===== src/rtl/noc_output_arbiter_if.sv =====
// Handshake bundle between the input ports, the credit return path and the
// output link of one router output arbiter.
interface noc_output_arbiter_if #(
  parameter int NUM_IN = 4,
  parameter int FLIT_W = 16,
  parameter int CNT_W  = 3
);
  logic [NUM_IN-1:0]        req_i;
  logic [NUM_IN-1:0]        tail_i;
  logic [NUM_IN*FLIT_W-1:0] flit_i;
  logic                     inc_credit_i;
  logic [NUM_IN-1:0]        pop_o;
  logic [FLIT_W-1:0]        flit_o;
  logic                     send_data;
  logic [CNT_W-1:0]         credits_o;
  logic                     busy_o;
  logic                     err_o;

  modport master (
    output req_i, tail_i, flit_i, inc_credit_i,
    input  pop_o, flit_o, send_data, credits_o, busy_o, err_o
  );

  modport slave (
    input  req_i, tail_i, flit_i, inc_credit_i,
    output pop_o, flit_o, send_data, credits_o, busy_o, err_o
  );
endinterface


===== src/rtl/noc_output_arbiter.sv =====
// Packet-granular round-robin arbiter sharing one router output port among
// NUM_IN inputs, with downstream credit tracking and a registered output link.
module noc_output_arbiter #(
  parameter int NUM_IN  = 4,
  parameter int FLIT_W  = 16,
  parameter int CREDITS = 5,
  parameter int CNT_W   = 3
) (
  input  logic                 clk,
  input  logic                 rst,
  noc_output_arbiter_if.slave  bus
);
  localparam int IDX_W = (NUM_IN > 1) ? $clog2(NUM_IN) : 1;

  typedef enum logic {IDLE, LOCKED} state_t;

  state_t             state;
  logic [IDX_W-1:0]   ptr;
  logic [IDX_W-1:0]   owner;
  logic [IDX_W-1:0]   sel;
  logic [IDX_W-1:0]   next_ptr;
  logic               sel_valid;
  logic               do_pop;
  logic [CNT_W-1:0]   count;
  logic [FLIT_W-1:0]  flit_q;
  logic               send;
  logic               busy;
  logic               err;

  // Scanning downwards lets the lowest offset from ptr win, giving round-robin order.
  always_comb begin
    int idx;
    idx       = 0;
    sel_valid = 1'b0;
    sel       = ptr;
    if (state == LOCKED) begin
      sel       = owner;
      sel_valid = bus.req_i[owner];
    end else begin
      for (int k = NUM_IN - 1; k >= 0; k--) begin
        idx = (int'(ptr) + k) % NUM_IN;
        if (bus.req_i[idx]) begin
          sel_valid = 1'b1;
          sel       = IDX_W'(idx);
        end
      end
    end
  end

  // Reset gates the pop so an abandoned packet loses no flit at its source.
  assign do_pop   = sel_valid && (count != '0) && !rst;
  assign next_ptr = (int'(sel) == NUM_IN - 1) ? '0 : sel + 1'b1;

  assign bus.pop_o     = do_pop ? (NUM_IN'(1) << sel) : '0;
  assign bus.flit_o    = flit_q;
  assign bus.send_data = send;
  assign bus.credits_o = count;
  assign bus.busy_o    = busy;
  assign bus.err_o     = err;

  always_ff @(posedge clk) begin
    if (rst) begin
      state  <= IDLE;
      ptr    <= '0;
      owner  <= '0;
      count  <= CNT_W'(CREDITS);
      flit_q <= '0;
      send   <= 1'b0;
      busy   <= 1'b0;
      err    <= 1'b0;
    end else begin
      send <= do_pop;
      if (do_pop) begin
        flit_q <= bus.flit_i[sel*FLIT_W +: FLIT_W];
      end

      // A pop and a credit return in the same cycle cancel out.
      if (do_pop && !bus.inc_credit_i) begin
        count <= count - CNT_W'(1);
      end else if (!do_pop && bus.inc_credit_i) begin
        if (count == CNT_W'(CREDITS)) begin
          err <= 1'b1;
        end else begin
          count <= count + CNT_W'(1);
        end
      end

      if (do_pop) begin
        case (state)
          IDLE: begin
            if (bus.tail_i[sel]) begin
              ptr <= next_ptr;
            end else begin
              state <= LOCKED;
              owner <= sel;
              busy  <= 1'b1;
            end
          end
          LOCKED: begin
            if (bus.tail_i[sel]) begin
              state <= IDLE;
              busy  <= 1'b0;
              ptr   <= next_ptr;
            end
          end
          default: state <= IDLE;
        endcase
      end
    end
  end
endmodule


===== src/flat_wrapper.sv =====
// flat-port wrapper written by rule: the top's interface ports become plain ports
module noc_output_arbiter_flat 
#(
  parameter int NUM_IN  = 4,
  parameter int FLIT_W  = 16,
  parameter int CREDITS = 5,
  parameter int CNT_W   = 3
)
  (clk, rst, bus_req_i, bus_tail_i, bus_flit_i, bus_inc_credit_i, bus_pop_o, bus_flit_o, bus_send_data, bus_credits_o, bus_busy_o, bus_err_o);
  noc_output_arbiter_if #(.NUM_IN(NUM_IN), .FLIT_W(FLIT_W), .CNT_W(CNT_W)) bus_i ();
  input  logic clk;
  input  logic rst;
  input wire logic [$bits(bus_i.req_i)-1:0] bus_req_i;
  input wire logic [$bits(bus_i.tail_i)-1:0] bus_tail_i;
  input wire logic [$bits(bus_i.flit_i)-1:0] bus_flit_i;
  input wire logic [$bits(bus_i.inc_credit_i)-1:0] bus_inc_credit_i;
  output wire logic [$bits(bus_i.pop_o)-1:0] bus_pop_o;
  output wire logic [$bits(bus_i.flit_o)-1:0] bus_flit_o;
  output wire logic [$bits(bus_i.send_data)-1:0] bus_send_data;
  output wire logic [$bits(bus_i.credits_o)-1:0] bus_credits_o;
  output wire logic [$bits(bus_i.busy_o)-1:0] bus_busy_o;
  output wire logic [$bits(bus_i.err_o)-1:0] bus_err_o;
  assign bus_i.req_i = bus_req_i;
  assign bus_i.tail_i = bus_tail_i;
  assign bus_i.flit_i = bus_flit_i;
  assign bus_i.inc_credit_i = bus_inc_credit_i;
  assign bus_pop_o = bus_i.pop_o;
  assign bus_flit_o = bus_i.flit_o;
  assign bus_send_data = bus_i.send_data;
  assign bus_credits_o = bus_i.credits_o;
  assign bus_busy_o = bus_i.busy_o;
  assign bus_err_o = bus_i.err_o;
  noc_output_arbiter #(.NUM_IN(NUM_IN), .FLIT_W(FLIT_W), .CREDITS(CREDITS), .CNT_W(CNT_W)) u_core (.clk(clk), .rst(rst), .bus(bus_i));
endmodule

===== config.mk =====
export PLATFORM = asap7
export DESIGN_NAME = noc_output_arbiter_flat
export DESIGN_NICKNAME = d
export VERILOG_FILES = /design/src/rtl/noc_output_arbiter_if.sv /design/src/rtl/noc_output_arbiter.sv /design/src/flat_wrapper.sv
export SDC_FILE = /design/constraint.sdc
export NUM_CORES = 1
export LEC_CHECK = 0
export BUFFER_PORTS_ARGS = -buffer_cell BUFx2_ASAP7_75t_R
export CAP_MARGIN = 20
export CELL_PAD_IN_SITES_DETAIL_PLACEMENT = 0
export CELL_PAD_IN_SITES_GLOBAL_PLACEMENT = 1
export CORE_MARGIN = 1.5
export CORE_UTILIZATION = 36
export CORNER = BC
export CTS_BUF_LIST = BUFx4_ASAP7_75t_R BUFx8_ASAP7_75t_R
export DETAILED_ROUTE_END_ITERATION = 12
export GPL_TIMING_DRIVEN = 0
export PLACE_DENSITY_LB_ADDON = 0.1
export SYNTH_ARGS = -nofsm -noshare
export SYNTH_HDL_FRONTEND = slang
export SYNTH_SLANG_ARGS = --single-unit

===== constraint.sdc =====
# times in ps, capacitances in fF
create_clock -name clk -period 330 [get_ports clk]
set_clock_uncertainty 15 [all_clocks]
set_input_delay 16.5 -clock clk [delete_from_list [all_inputs] [get_ports clk]]
set_output_delay 16.5 -clock clk [all_outputs]
set_load 2 [all_outputs]

# Word level (Yosys, flattened, before mapping)
# Cells that the tools add are included.
# Widths: inputs -> output; s select.
# word_totals
ff_bits	27
in_bits	75
out_inout_bits	26
wordCells	85
# classes
add_sub_neg	6
magnitude_cmp	6
n_eq_ne	5
shift	2
muxes	35
n_bitwise	6
reduce_logical	17
# ops
cell	n
$shiftx 64x7->16	1
$mux 1	17
$mux 2	7
$bmux 1 s2	6
$lt 3x4->1 const B	3
$lt 2x3->1 const B	3
$mux 3	3
$reduce_and 3->1	3
$reduce_or 2->1	3
$add 2x1->2 const B	2
$add 2x2->2 const B	2
$logic_and 1x1->1	4
$mux 4	1
$ne 2x2->1 const B	2
$reduce_and 2->1	2
$shl 1x2->4 const A	1
$add 3x1->3 const B	1
$and 1x1->1 const A	3
$eq 3x3->1 const B	1
$logic_not 1->1	3
$not 1->1	3
$reduce_bool 3->1	1
$sub 3x1->3 const B	1
$eq 2x1->1 const B	1
other kinds (3)	3

# Longest topological paths before layout
# Gate-level depths: netlist of the first run.
# depth
depth_word	17
depth_mapped	10
depth_no_buf	9

# Worst setup path before layout of the first run
# Ideal clock, no wire load.
# synth_timing
path_type	reg-to-reg
startpoint	register u_core.ptr[1]
endpoint	register u_core.owner[1]
setup_ps	15.2
arrival_ps	236.0
slack_ps	63.8
stages_incl_launch_ff	9
period_less_slack_ps	266.2
cell_sequence	DFFHQNx1 INVx1 AO21x1 AO32x1 OA33x2 AO32x1 OR5x1 NAND2x1 AND3x2
# synth_via
elab_chain_len	13
elab_cells_between_ends	30
# synth_lines
element	line_no	source
from (decl)	noc_output_arbiter.sv:18	logic [IDX_W-1:0] ptr;
from (signal assigned)	noc_output_arbiter.sv:92	ptr <= next_ptr;
from (signal assigned)	noc_output_arbiter.sv:103	ptr <= next_ptr;
$add 2x2->2	noc_output_arbiter.sv:41	idx = (int'(ptr) + k) % NUM_IN;
$bmux 1 s2	noc_output_arbiter.sv:42	if (bus.req_i[idx]) begin
$mux 1 (implied by the code) (2 in series)	noc_output_arbiter.sv:42	
$mux 2 (4 in series)	noc_output_arbiter.sv:42	
$mux 2	noc_output_arbiter.sv:36	if (state == LOCKED) begin
$bmux 1 s2	noc_output_arbiter.sv:91	if (bus.tail_i[sel]) begin
$mux 1 (implied by the code)	noc_output_arbiter.sv:91	
$not 1->1 (no source line)	-	
$reduce_and 3->1 (no source line)	-	
to (signal assigned)	noc_output_arbiter.sv:95	owner <= sel;
to (decl)	noc_output_arbiter.sv:19	logic [IDX_W-1:0] owner;
# Parallel ways exist; a longest one is shown, timed or not. The select of a mux whose other input is x is not followed.
# A chain may end at the register's enable or synchronous reset.

# Worst setup path after layout of the first run
# layout_timing
startpoint	register u_core.state
endpoint	output bus_pop_o[1]
# layout_via
elab_chain_len	4
elab_cells_between_ends	6
# layout_lines
element	line_no	source
from (decl)	noc_output_arbiter.sv:17	state_t state;
from (signal assigned)	noc_output_arbiter.sv:63	state <= IDLE;
from (signal assigned)	noc_output_arbiter.sv:94	state <= LOCKED;
from (signal assigned)	noc_output_arbiter.sv:101	state <= IDLE;
$mux 1	noc_output_arbiter.sv:36	
$logic_and 1x1->1 (2 in series)	noc_output_arbiter.sv:51	assign do_pop = sel_valid && (count != '0) && !rst;
$mux 4 (*)	noc_output_arbiter.sv:54	assign bus.pop_o = do_pop ? (NUM_IN'(1) << sel) : '0;
to (decl)	flat_wrapper.sv:17	output wire logic [$bits(bus_i.pop_o)-1:0] bus_pop_o;
# Mark *: on every way between the ends. The rest lies on a longest branch, timed or not.

==> results of run 1 <==
==> cell usage after synthesis, drive strengths merged <==
cell type | n | share of area (%)
AO21 | 33 | 10
INV | 33 | 5.2
AND2 | 27 | 8.5
DFFHQN | 27 | 28
OA21 | 22 | 8.0
BUF | 14 | 3.7
AO222 | 10 | 6.3
NAND2 | 10 | 3.1
OA211 | 10 | 4.2
AND3 | 9 | 2.9
AO221 | 7 | 3.7
OR3 | 7 | 2.2
OR2 | 5 | 1.6
NOR2 | 4 | 1.3
AO32 | 3 | 1.3
OAI21 | 3 | 1.3
AOI211 | 2 | 1.3
AOI21 | 2 | 0.84
OA31 | 2 | 1.6
OR4 | 2 | 0.73
AO22 | 1 | 0.47
AO31 | 1 | 0.84
NOR3 | 1 | 0.57
OA222 | 1 | 0.63
OA33 | 1 | 0.52
OR5 | 1 | 0.42
XNOR2 | 1 | 0.57
==> cell type report <==
| class | count | share of cell area (%) |
|---|---|---|
| well taps | 64 | 4.77 |
| flip-flops and latches | 27 | 20.1 |
| plain buffers | 14 | 2.64 |
| clock buffers | 4 | 1.04 |
| multi-input cells | 165 | 44.8 |
| inverters | 33 | 3.69 |
| repair buffers | 123 | 22.9 |
==> report_power, final <==
| group | switching, uW | leakage [uW] | internal, uW |
|---|---|---|---|
| combinational | 224 | 0.0186 | 272 |
| clock | 37.9 | 0.000304 | 29.2 |
| sequential | 22.6 | 0.00428 | 178 |
==> critical path, delay by kind of cell (launching register included) <==
kind / cells / cell delay [ps]
flip-flops: 1 / 37
AND/OR/NAND/NOR: 3 / 75
buffers and inverters: 6 / 122
==> metal layers <==
metal	track usage (%)	share of wire, %
M2	16.1	41
M3	13.1	41
M4	2.81	11
M5	2.83	7.8
M6	0	0
M7	0	0
==> stage by stage <==
step | hold slack [ps] | cells | total power [uW] | cell area, sq um
floorplan | 18.6 | 239 | 573 | 27.9
global placement | 21.2 | 402 | 666 | 37.0
detailed placement | 21.6 | 402 | 666 | 37.0
CTS | 3.96 | 430 | 769 | 39.1
global route | 3.48 | 430 | 797 | 39.1
finish | 4.32 | 430 | 764 | 39.1
==> worst min path at each step <==
| stage | to | cells after the start | start | slack, ps |
|---|---|---|---|---|
| finish | u_core.bus.flit_o[8]$_SDFFE_PP0P_ | 4 | bus_flit_i[56] | 4 |
| global route | u_core.bus.flit_o[8]$_SDFFE_PP0P_ | 4 | bus_flit_i[56] | 3 |
| detailed placement | u_core.bus.err_o$_SDFFE_PP0P_ | 1 | u_core.bus.err_o$_SDFFE_PP0P_ | 22 |
| global placement | u_core.bus.err_o$_SDFFE_PP0P_ | 1 | u_core.bus.err_o$_SDFFE_PP0P_ | 21 |
| CTS | u_core.ptr[1]$_SDFFE_PP0P_ | 5 | bus_tail_i[1] | 4 |
| floorplan | u_core.bus.err_o$_SDFFE_PP0P_ | 2 | rst | 19 |
==> cell families after synthesis <==
| family | share of synthesized area, % |
|---|---|
| AO/OA/AOI/OAI | 41.1 |
| AND/OR/NAND/NOR | 21.2 |
| buffers and inverters | 8.88 |
| flip-flops | 28.2 |
| XOR/XNOR | 0.575 |
==> sequential cells by signal, indices dropped and copies added (netlist names) <==
name and count:
u_core.bus.busy_o 1, u_core.bus.err_o 1, u_core.bus.send_data 1, u_core.bus.credits_o 3, u_core.ptr 2, u_core.owner 2
u_core.state 1, u_core.bus.flit_o 16
==> what timing repair did <==
action | in CTS | in global routing
endpoints found under the hold margin | 16 | 0
endpoints found under the setup margin | 0 | 0
setup buffers | 0 | 0
hold buffers | 24 | 0
==> impl_metrics.csv, run 1 <==
group,metric,value,unit
yosys,ys_warn_count,1,
detailed_routing,drt-initial-drc-count,108,
final_layout,final_cell_mix,"BUFx2 (136), INVx1 (33), AO21x1 (33)",
detailed_routing,drcViolationCount,0,
power_and_ir_drop,p_per_area,19500,mW/mm^2
detailed_routing,drtAntennaViolNets,0,
clock_tree,clk_pin_slew_worst_paths,22,ps
placed_design,hpwl,647,um
yosys,synth.distinct_cells,29,
critical_path,critPathMaxStageDelay,37,ps
final_layout,layout-drive-gt1-share,60.7,%
yosys,syn_area,27.9,sq um
yosys,synth_nets,314,
worst_hold_path,hold_class,"primary input to flop",
critical_path,startpoint_type,"flop",
power_and_ir_drop,peakVddDrop,4.08,mV
placed_design,gp_congestion,0.538,
yosys,avgSynthCellArea,0.117,sq um
sta,tns,0,ps
power_and_ir_drop,p_leak,0.0232,uW
critical_path,worst_setup_path_end_kind,"output pin",
final_layout,final_util,51.8,%
critical_path,cp_slowest_cell,"DFFHQNx1",
yosys,synthCells,239,
yosys,yosysSeqAreaShare,28.2,%
clock_tree,cts_tree,"built",
detailed_routing,wirelength_m2,334,um
sta,period_share,94.3,%
clock_tree,cts_buffers,3,
critical_path,crit_top_cell,"INVx1",
clock_tree,ctsResizeCount,0,
sta,tightest_slew,57.2,ps
detailed_routing,route.m3.wl,336,um
yosys,ys_ff_latch,27,
global_routing,grt_max_degree,15,
final_layout,final_nets,442,
final_layout,final_common_cell,"BUFx2",
detailed_routing,viasPerCell,6.34,
critical_path,crit_end,"bus_pop_o[1]",
floorplanning,initial_utilization,36.9,%
placed_design,dp_slack,47.8,ps
job,drv_cap,0,
sta,drv_slew,0,
critical_path,r2r-end,"u_core.owner[0]$_SDFFE_PP0P_",
detailed_routing,vias,2728,
sta,period_minus_slack,311,ps
final_layout,nFillCells,466,
global_routing,grt_pass1_vias,2631,
sta,fin_ws,18.8,ps
outcome,status,"finished clean",
critical_path,cp.required,299,ps
detailed_routing,totalWireLength,823,um
detailed_routing,drtPass1Iterations,4,
sta,rsz0062_at_grt,"no",
global_routing,grt_pass1_wl,1280,um
critical_path,cp_max_fo,10,
detailed_routing,wl_m4,88,um
critical_path,crit_path_cell_trace,"BUFx3 > INVx1 > OR4x1 > INVx1 > OR4x1 > INVx1 > BUFx2 > AND3x1 > BUFx2",
global_routing,grt_usage,7.10,%
critical_path,reg2reg_slack,49,ps
floorplanning,design.core.area,75.6,sq um
critical_path,crit_arrival,280,ps
critical_path,reg2reg_depth,8,
critical_path,worstReg2RegStart,"u_core.ptr[1]$_SDFFE_PP0P_",
sta,hold_viol,0,
floorplanning,ios,101,
placed_design,portBuffers,99,
clock_tree,clock_sinks,27,
global_routing,gr-total-overflow,0,
clock_tree,clk_latency,41,ps
floorplanning,rows,32,
critical_path,timing.critical_path.from,"u_core.state$_SDFFE_PP0P_",
clock_tree,h-tree-depth,1,
sta,final-setup-viol-count,0,
detailed_routing,wl_per_cell,1.91,um
clock_tree,cts_root_buffer,"BUFx4",
floorplanning,die_h,11.8,um
critical_path,critPathKind,"flop to output pin",
final_layout,antenna_cells,0,
final_layout,multi_input_area,17.6,sq um
sta,max_freq,3210,MHz
floorplanning,die-area,139,sq um
final_layout,area_delta_synth_final,40.3,%
final_layout,seq_area,7.87,sq um
clock_tree,clock_path_buffers,2,
floorplanning,fp.dieW,11.8,um
sta,relSlewSlack,82.1,%
Note: power is estimated with default switching activity, not from simulation.
==> run 2, diff against run 1 <==
- CORE_UTILIZATION: 36 -> 30
==> run 2 against run 1 <==
Effect of this change: clock power rose by 2%; hold slack got worse by 0.54 ps; clock-buffer cell count did not move; first-iteration DRC count is 58% lower; die area is 15% higher; sequential share of layout area is 0.090 points lower; setup slack gained 2.2 ps; combinational power is essentially flat; critical path depth is the same; highest routed layer unchanged.
==> impl_metrics.csv, run 2 (synthesis results as in run 1) <==
group,metric,value,unit
power_and_ir_drop,p_seq_share,26.1,%
floorplanning,fp.dieW,12.6,um
critical_path,cp.buffers_inverters,6,
clock_tree,cts_root_buffer,"BUFx4",
placed_design,hpwl,682,um
sta,rsz0062_at_grt,"no",
sta,period_minus_slack,309,ps
detailed_routing,drt-initial-drc-count,45,
final_layout,finalInstanceArea,39.3,sq um
final_layout,antenna_cells,0,
outcome,status,"finished clean",
placed_design,placed_cells,408,
critical_path,critPathKind,"flop to output pin",
sta,max_freq,3240,MHz
final_layout,nFillCells,514,
critical_path,startpoint_type,"flop",
critical_path,worstReg2RegStart,"u_core.ptr[1]$_SDFFE_PP0P_",
critical_path,cp_slowest_cell,"DFFHQNx1",
sta,tns,0,ps
clock_tree,clock_sinks,27,
worst_hold_path,hold_path.startpoint,"bus_flit_i[57]",
power_and_ir_drop,p_sw_share,37.6,%
placed_design,dp_slack,47.4,ps
critical_path,cp_max_fo,10,
power_and_ir_drop,peakVddDrop,4.12,mV
global_routing,grt_pass1_vias,2678,
final_layout,final_common_cell,"BUFx2",
final_layout,seq_area,7.87,sq um
critical_path,crit_top_cell,"INVx1",
power_and_ir_drop,switching_power,289,uW
final_layout,multi_input_area,17.6,sq um
floorplanning,die_h,12.6,um
critical_path,critPathMaxStageDelay,37,ps
critical_path,worst_setup_path_end_kind,"output pin",
global_routing,grt_max_degree,15,
final_layout,layout-drive-gt1-share,60.7,%
detailed_routing,drtPass1Iterations,4,
sta,relSlewSlack,82.3,%
final_layout,largest_register_ffs,16,
power_and_ir_drop,p_leak,0.0232,uW
critical_path,crit_arrival,278,ps
detailed_routing,drtAntennaViolNets,0,
job,drv_cap,0,
sta,period_share,93.6,%
detailed_routing,vias,2770,
sta,tightest_slew,56.8,ps
global_routing,grt_pass1_wl,1350,um
clock_tree,cts_buffers,3,
floorplanning,initial_utilization,30.7,%
critical_path,cp_top_family,"buffers and inverters",
global_routing,grt_usage,6.46,%
power_and_ir_drop,comb_power_share,65.1,%
critical_path,cp.required,299,ps
placed_design,gp_congestion,0.525,
detailed_routing,totalWireLength,876,um
critical_path,timing.critical_path.from,"u_core.state$_SDFFE_PP0P_",
clock_tree,cts_tree,"built",
clock_tree,clk_latency,42,ps
clock_tree,clock_path_buffers,2,
final_layout,final_cell_mix,"BUFx2 (136), INVx1 (33), AO21x1 (33)",
floorplanning,die-area,160,sq um
sta,hold_viol,0,
power_and_ir_drop,p_per_area,19500,mW/mm^2
power_and_ir_drop,power.internal,479,uW
worst_hold_path,hold_class,"primary input to flop",
critical_path,crit_path_cell_trace,"BUFx3 > INVx1 > OR4x1 > INVx1 > OR4x1 > INVx1 > BUFx2 > AND3x1 > BUFx2",
floorplanning,design.core.area,90.8,sq um
power_and_ir_drop,power_frac_clock,8.9,%
sta,final-setup-viol-count,0,
global_routing,gr-total-overflow,0,
floorplanning,ios,101,
sta,fin_ws,21.0,ps
sta,drv_slew,0,
placed_design,portBuffers,99,
final_layout,fin_cells,436,
placed_design,placed_area,37.2,sq um
floorplanning,rows,35,
detailed_routing,drcViolationCount,0,
detailed_routing,wl_per_cell,2.01,um
clock_tree,h-tree-depth,1,
final_layout,final_nets,442,
clock_tree,clk_pin_slew_worst_paths,22,ps
final_layout,area_delta_synth_final,40.9,%
detailed_routing,viasPerCell,6.35,
## run 2: cell counts in the layout (fill, tap and decap cells not counted)
Identical to the previous run, type by type.
## run 2: cell type report
class | count | area share [%]
inverter | 33 | 3.67
sequential | 27 | 20.0
clock buffer | 4 | 1.04
timing repair buffer | 123 | 22.8
buffer | 14 | 2.63
tap | 70 | 5.19
multi-input combinational | 165 | 44.6
## run 2: path summary, 6_finish.rpt
check	end	depth (start not counted)	slack [ps]
worst max-delay path	bus_pop_o[1]	9	21
worst min-delay path	u_core.bus.flit_o[9]$_SDFFE_PP0P_	4	4
worst max register to register	u_core.owner[1]$_SDFFE_PP0P_	8	49
worst min register to register	u_core.bus.err_o$_SDFFE_PP0P_	1	22
## run 2: routing by layer
| metal | up-vias | track usage, % | routed length, um |
|---|---|---|---|
| M7 | - | 0 | 0 |
| M4 | 60 | 2.41 | 82 |
| M6 | 0 | 0 | 0 |
| M2 | 1415 | 15.2 | 364 |
| M1 | 1117 | - | - |
| M3 | 178 | 11.1 | 361 |
| M5 | 0 | 3.11 | 67 |
## run 2: what timing repair did
action,CTS,global route
gates resized for setup,0,0
setup buffers,0,0
hold buffers,24,0
hold endpoints to repair,16,0
## run 2: through the flow
step / util (%) / total power [uW] / hold WS, ps
final: 43.3 / 769 / 3.78
after global routing: 43.3 / 802 / 2.25
after CTS: 43.3 / 774 / 3.38
after detailed placement: 40.9 / 669 / 21.5
after global placement: 40.9 / 669 / 21.2
after floorplan: - / 573 / 18.6
## run 2: power groups by stage
stage                     clock, uW  combinational [uW]  sequential (uW)
after floorplan                   0                 370              203
after global placement            0                 463              206
after detailed placement          0                 463              206
after CTS                      69.8                 503              201
after global routing           73.0                 526              203
final                          68.3                 500              200
## run 2: worst register-to-register path: stages, from the launching register on
cell      delay (ps)
DFFHQNx1          54
INVx1             16
AO21x1            21
AO32x1            24
OA33x2            33
AO32x1            32
OR5x1             48
NAND2x1           13
AND3x2            21
==> run 3, diff against run 2 <==
- ABC_CLOCK_PERIOD_IN_PS: default -> 330
- PLACE_DENSITY: default -> 0.75
- PLACE_DENSITY_LB_ADDON: 0.1 -> default
- REMOVE_ABC_BUFFERS: default -> 1
==> run 3 against run 2 <==
Effect of this change: final cell count down 2.8%; clock-buffer cell count fell by 1; wire length decreased by 0.11%; global-route usage fell by 0.19 points; cell area shrank 2.1%; sequential share of layout area up 0.46 points; critical path depth is 2 lower; sequential cell count unchanged; via count down 1.9%; first-iteration DRC count up 18%; critical path type unchanged.
==> impl_metrics.csv, run 3 (synthesis results as in run 1) <==
group,metric,value,unit
clock_tree,cts_tree,"built",
final_layout,final_common_cell,"BUFx2",
global_routing,grt_max_degree,25,
clock_tree,cts_buffers,3,
clock_tree,cts_setup_buffers,0,
final_layout,finalInstanceArea,38.5,sq um
final_layout,largest_register_ffs,16,
clock_tree,clk_latency,42,ps
placed_design,portBuffers,100,
global_routing,gr-total-overflow,0,
detailed_routing,drt-initial-drc-count,53,
floorplanning,die-area,160,sq um
power_and_ir_drop,power_frac_clock,8.4,%
job,drv_cap,0,
sta,tightest_slew,94.7,ps
placed_design,dp_slack,-72.9,ps
critical_path,cp_slowest_cell,"DFFHQNx1",
critical_path,worst_setup_path_end_kind,"output pin",
placed_design,hpwl,635,um
critical_path,crit_path_cell_trace,"OR2x2 > OA211x2 > AOI211x1 > OR4x2 > INVx4 > AND3x1 > BUFx2",
detailed_routing,viasPerCell,6.41,
critical_path,cp_top_family,"simple AND/OR/NAND/NOR gates",
critical_path,startpoint_type,"flop",
critical_path,crit_arrival,276,ps
final_layout,layout-drive-gt1-share,60.2,%
global_routing,grt_pass1_vias,2657,
sta,hold_viol,0,
power_and_ir_drop,p_leak,0.0227,uW
critical_path,cp.required,299,ps
floorplanning,ios,101,
power_and_ir_drop,p_sw_share,38.5,%
clock_tree,h-tree-depth,1,
sta,tns,0,ps
sta,period_share,93.3,%
sta,rsz0062_at_grt,"no",
clock_tree,clock_sinks,27,
power_and_ir_drop,switching_power,289,uW
power_and_ir_drop,power.internal,460,uW
sta,drv_slew,0,
floorplanning,fp.dieW,12.6,um
final_layout,multi_input_area,17.7,sq um
final_layout,final_cell_mix,"BUFx2 (124), AO21x1 (33), INVx1 (31)",
detailed_routing,vias,2718,
sta,period_minus_slack,308,ps
critical_path,critPathMaxStageDelay,53,ps
power_and_ir_drop,p_per_area,19400,mW/mm^2
detailed_routing,totalWireLength,875,um
global_routing,grt_pass1_wl,1320,um
final_layout,final_nets,430,
floorplanning,initial_utilization,30.7,%
sta,relSlewSlack,70.4,%
clock_tree,clk_pin_slew_worst_paths,22,ps
final_layout,area_delta_synth_final,38.0,%
detailed_routing,drtAntennaViolNets,0,
critical_path,cp.buffers_inverters,2,
power_and_ir_drop,p_seq_share,27.4,%
detailed_routing,wl_per_cell,2.06,um
power_and_ir_drop,comb_power_share,64.2,%
final_layout,antenna_cells,0,
outcome,status,"finished clean",
sta,fin_ws,22.3,ps
detailed_routing,drtPass1Iterations,3,
critical_path,critPathKind,"flop to output pin",
clock_tree,cts_root_buffer,"BUFx4",
floorplanning,rows,35,
final_layout,seq_area,7.89,sq um
floorplanning,die_h,12.6,um
sta,final-setup-viol-count,0,
placed_design,gp_congestion,0.501,
floorplanning,design.core.area,90.8,sq um
worst_hold_path,hold_class,"primary input to flop",
final_layout,nFillCells,529,
sta,max_freq,3250,MHz
clock_tree,clock_path_buffers,2,
global_routing,grt_usage,6.27,%
placed_design,placed_area,36.2,sq um
critical_path,cp_max_fo,24,
detailed_routing,drcViolationCount,0,
power_and_ir_drop,peakVddDrop,3.73,mV
-- run 3: power by group through the flow --
stage	clock [uW]	combinational [uW]	sequential, uW
global placement	0	441	210
CTS	64.3	482	205
finish	62.6	481	205
floorplan	0	348	206
global route	67.5	506	207
detailed placement	0	443	210
-- run 3: per-stage QoR --
stage	hold WS [ps]	util, %	total power, uW	cells
after floorplan	-3.77	-	554	225
after global placement	21.1	39.9	651	395
after detailed placement	21.8	39.9	653	395
after CTS	3.13	42.3	752	423
after global routing	2.96	42.4	781	424
final	4.29	42.4	749	424
-- run 3: routing by layer --
metal	wire [um]	global-route usage, %
M3	389	11.7
M4	78	2.33
M5	59	2.96
M7	0	0
M2	348	13.8
M6	0	0
-- run 3: layout make-up --
type / instances / area share (%)
Clock inverter: 1 / 0.151
Timing Repair Buffer: 124 / 23.5
Clock buffer: 3 / 0.795
Tap cell: 70 / 5.30
Sequential cell: 27 / 20.5
Multi-Input combinational cell: 166 / 45.9
Inverter: 33 / 3.90
-- run 3: worst min-delay path: stages --
cell     delay, ps
BUFx2           10
AO222x2         19
BUFx2           12
OA21x2          15
-- run 3: path summary, 6_finish.rpt --
kind / slack [ps] / startpoint / cells after the start / endpoint
worst max-delay path: 22 / u_core.owner[0]$_SDFFE_PP0P_ / 7 / bus_pop_o[3]
worst min-delay path: 4 / bus_flit_i[57] / 4 / u_core.bus.flit_o[9]$_SDFFE_PP0P_
worst max register to register: 35 / u_core.ptr[1]$_SDFFE_PP0P_ / 8 / u_core.owner[1]$_SDFFE_PP0P_
worst min register to register: 22 / u_core.bus.err_o$_SDFFE_PP0P_ / 1 / u_core.bus.err_o$_SDFFE_PP0P_
-- run 3: what timing repair did --
action | CTS | global route
endpoints found under the setup margin | 26 | 4
endpoints found under the hold margin | 16 | 0
pin swaps | 0 | 1
gates resized for setup | 5 | 1
gates cloned | 0 | 1
hold buffers | 24 | 0
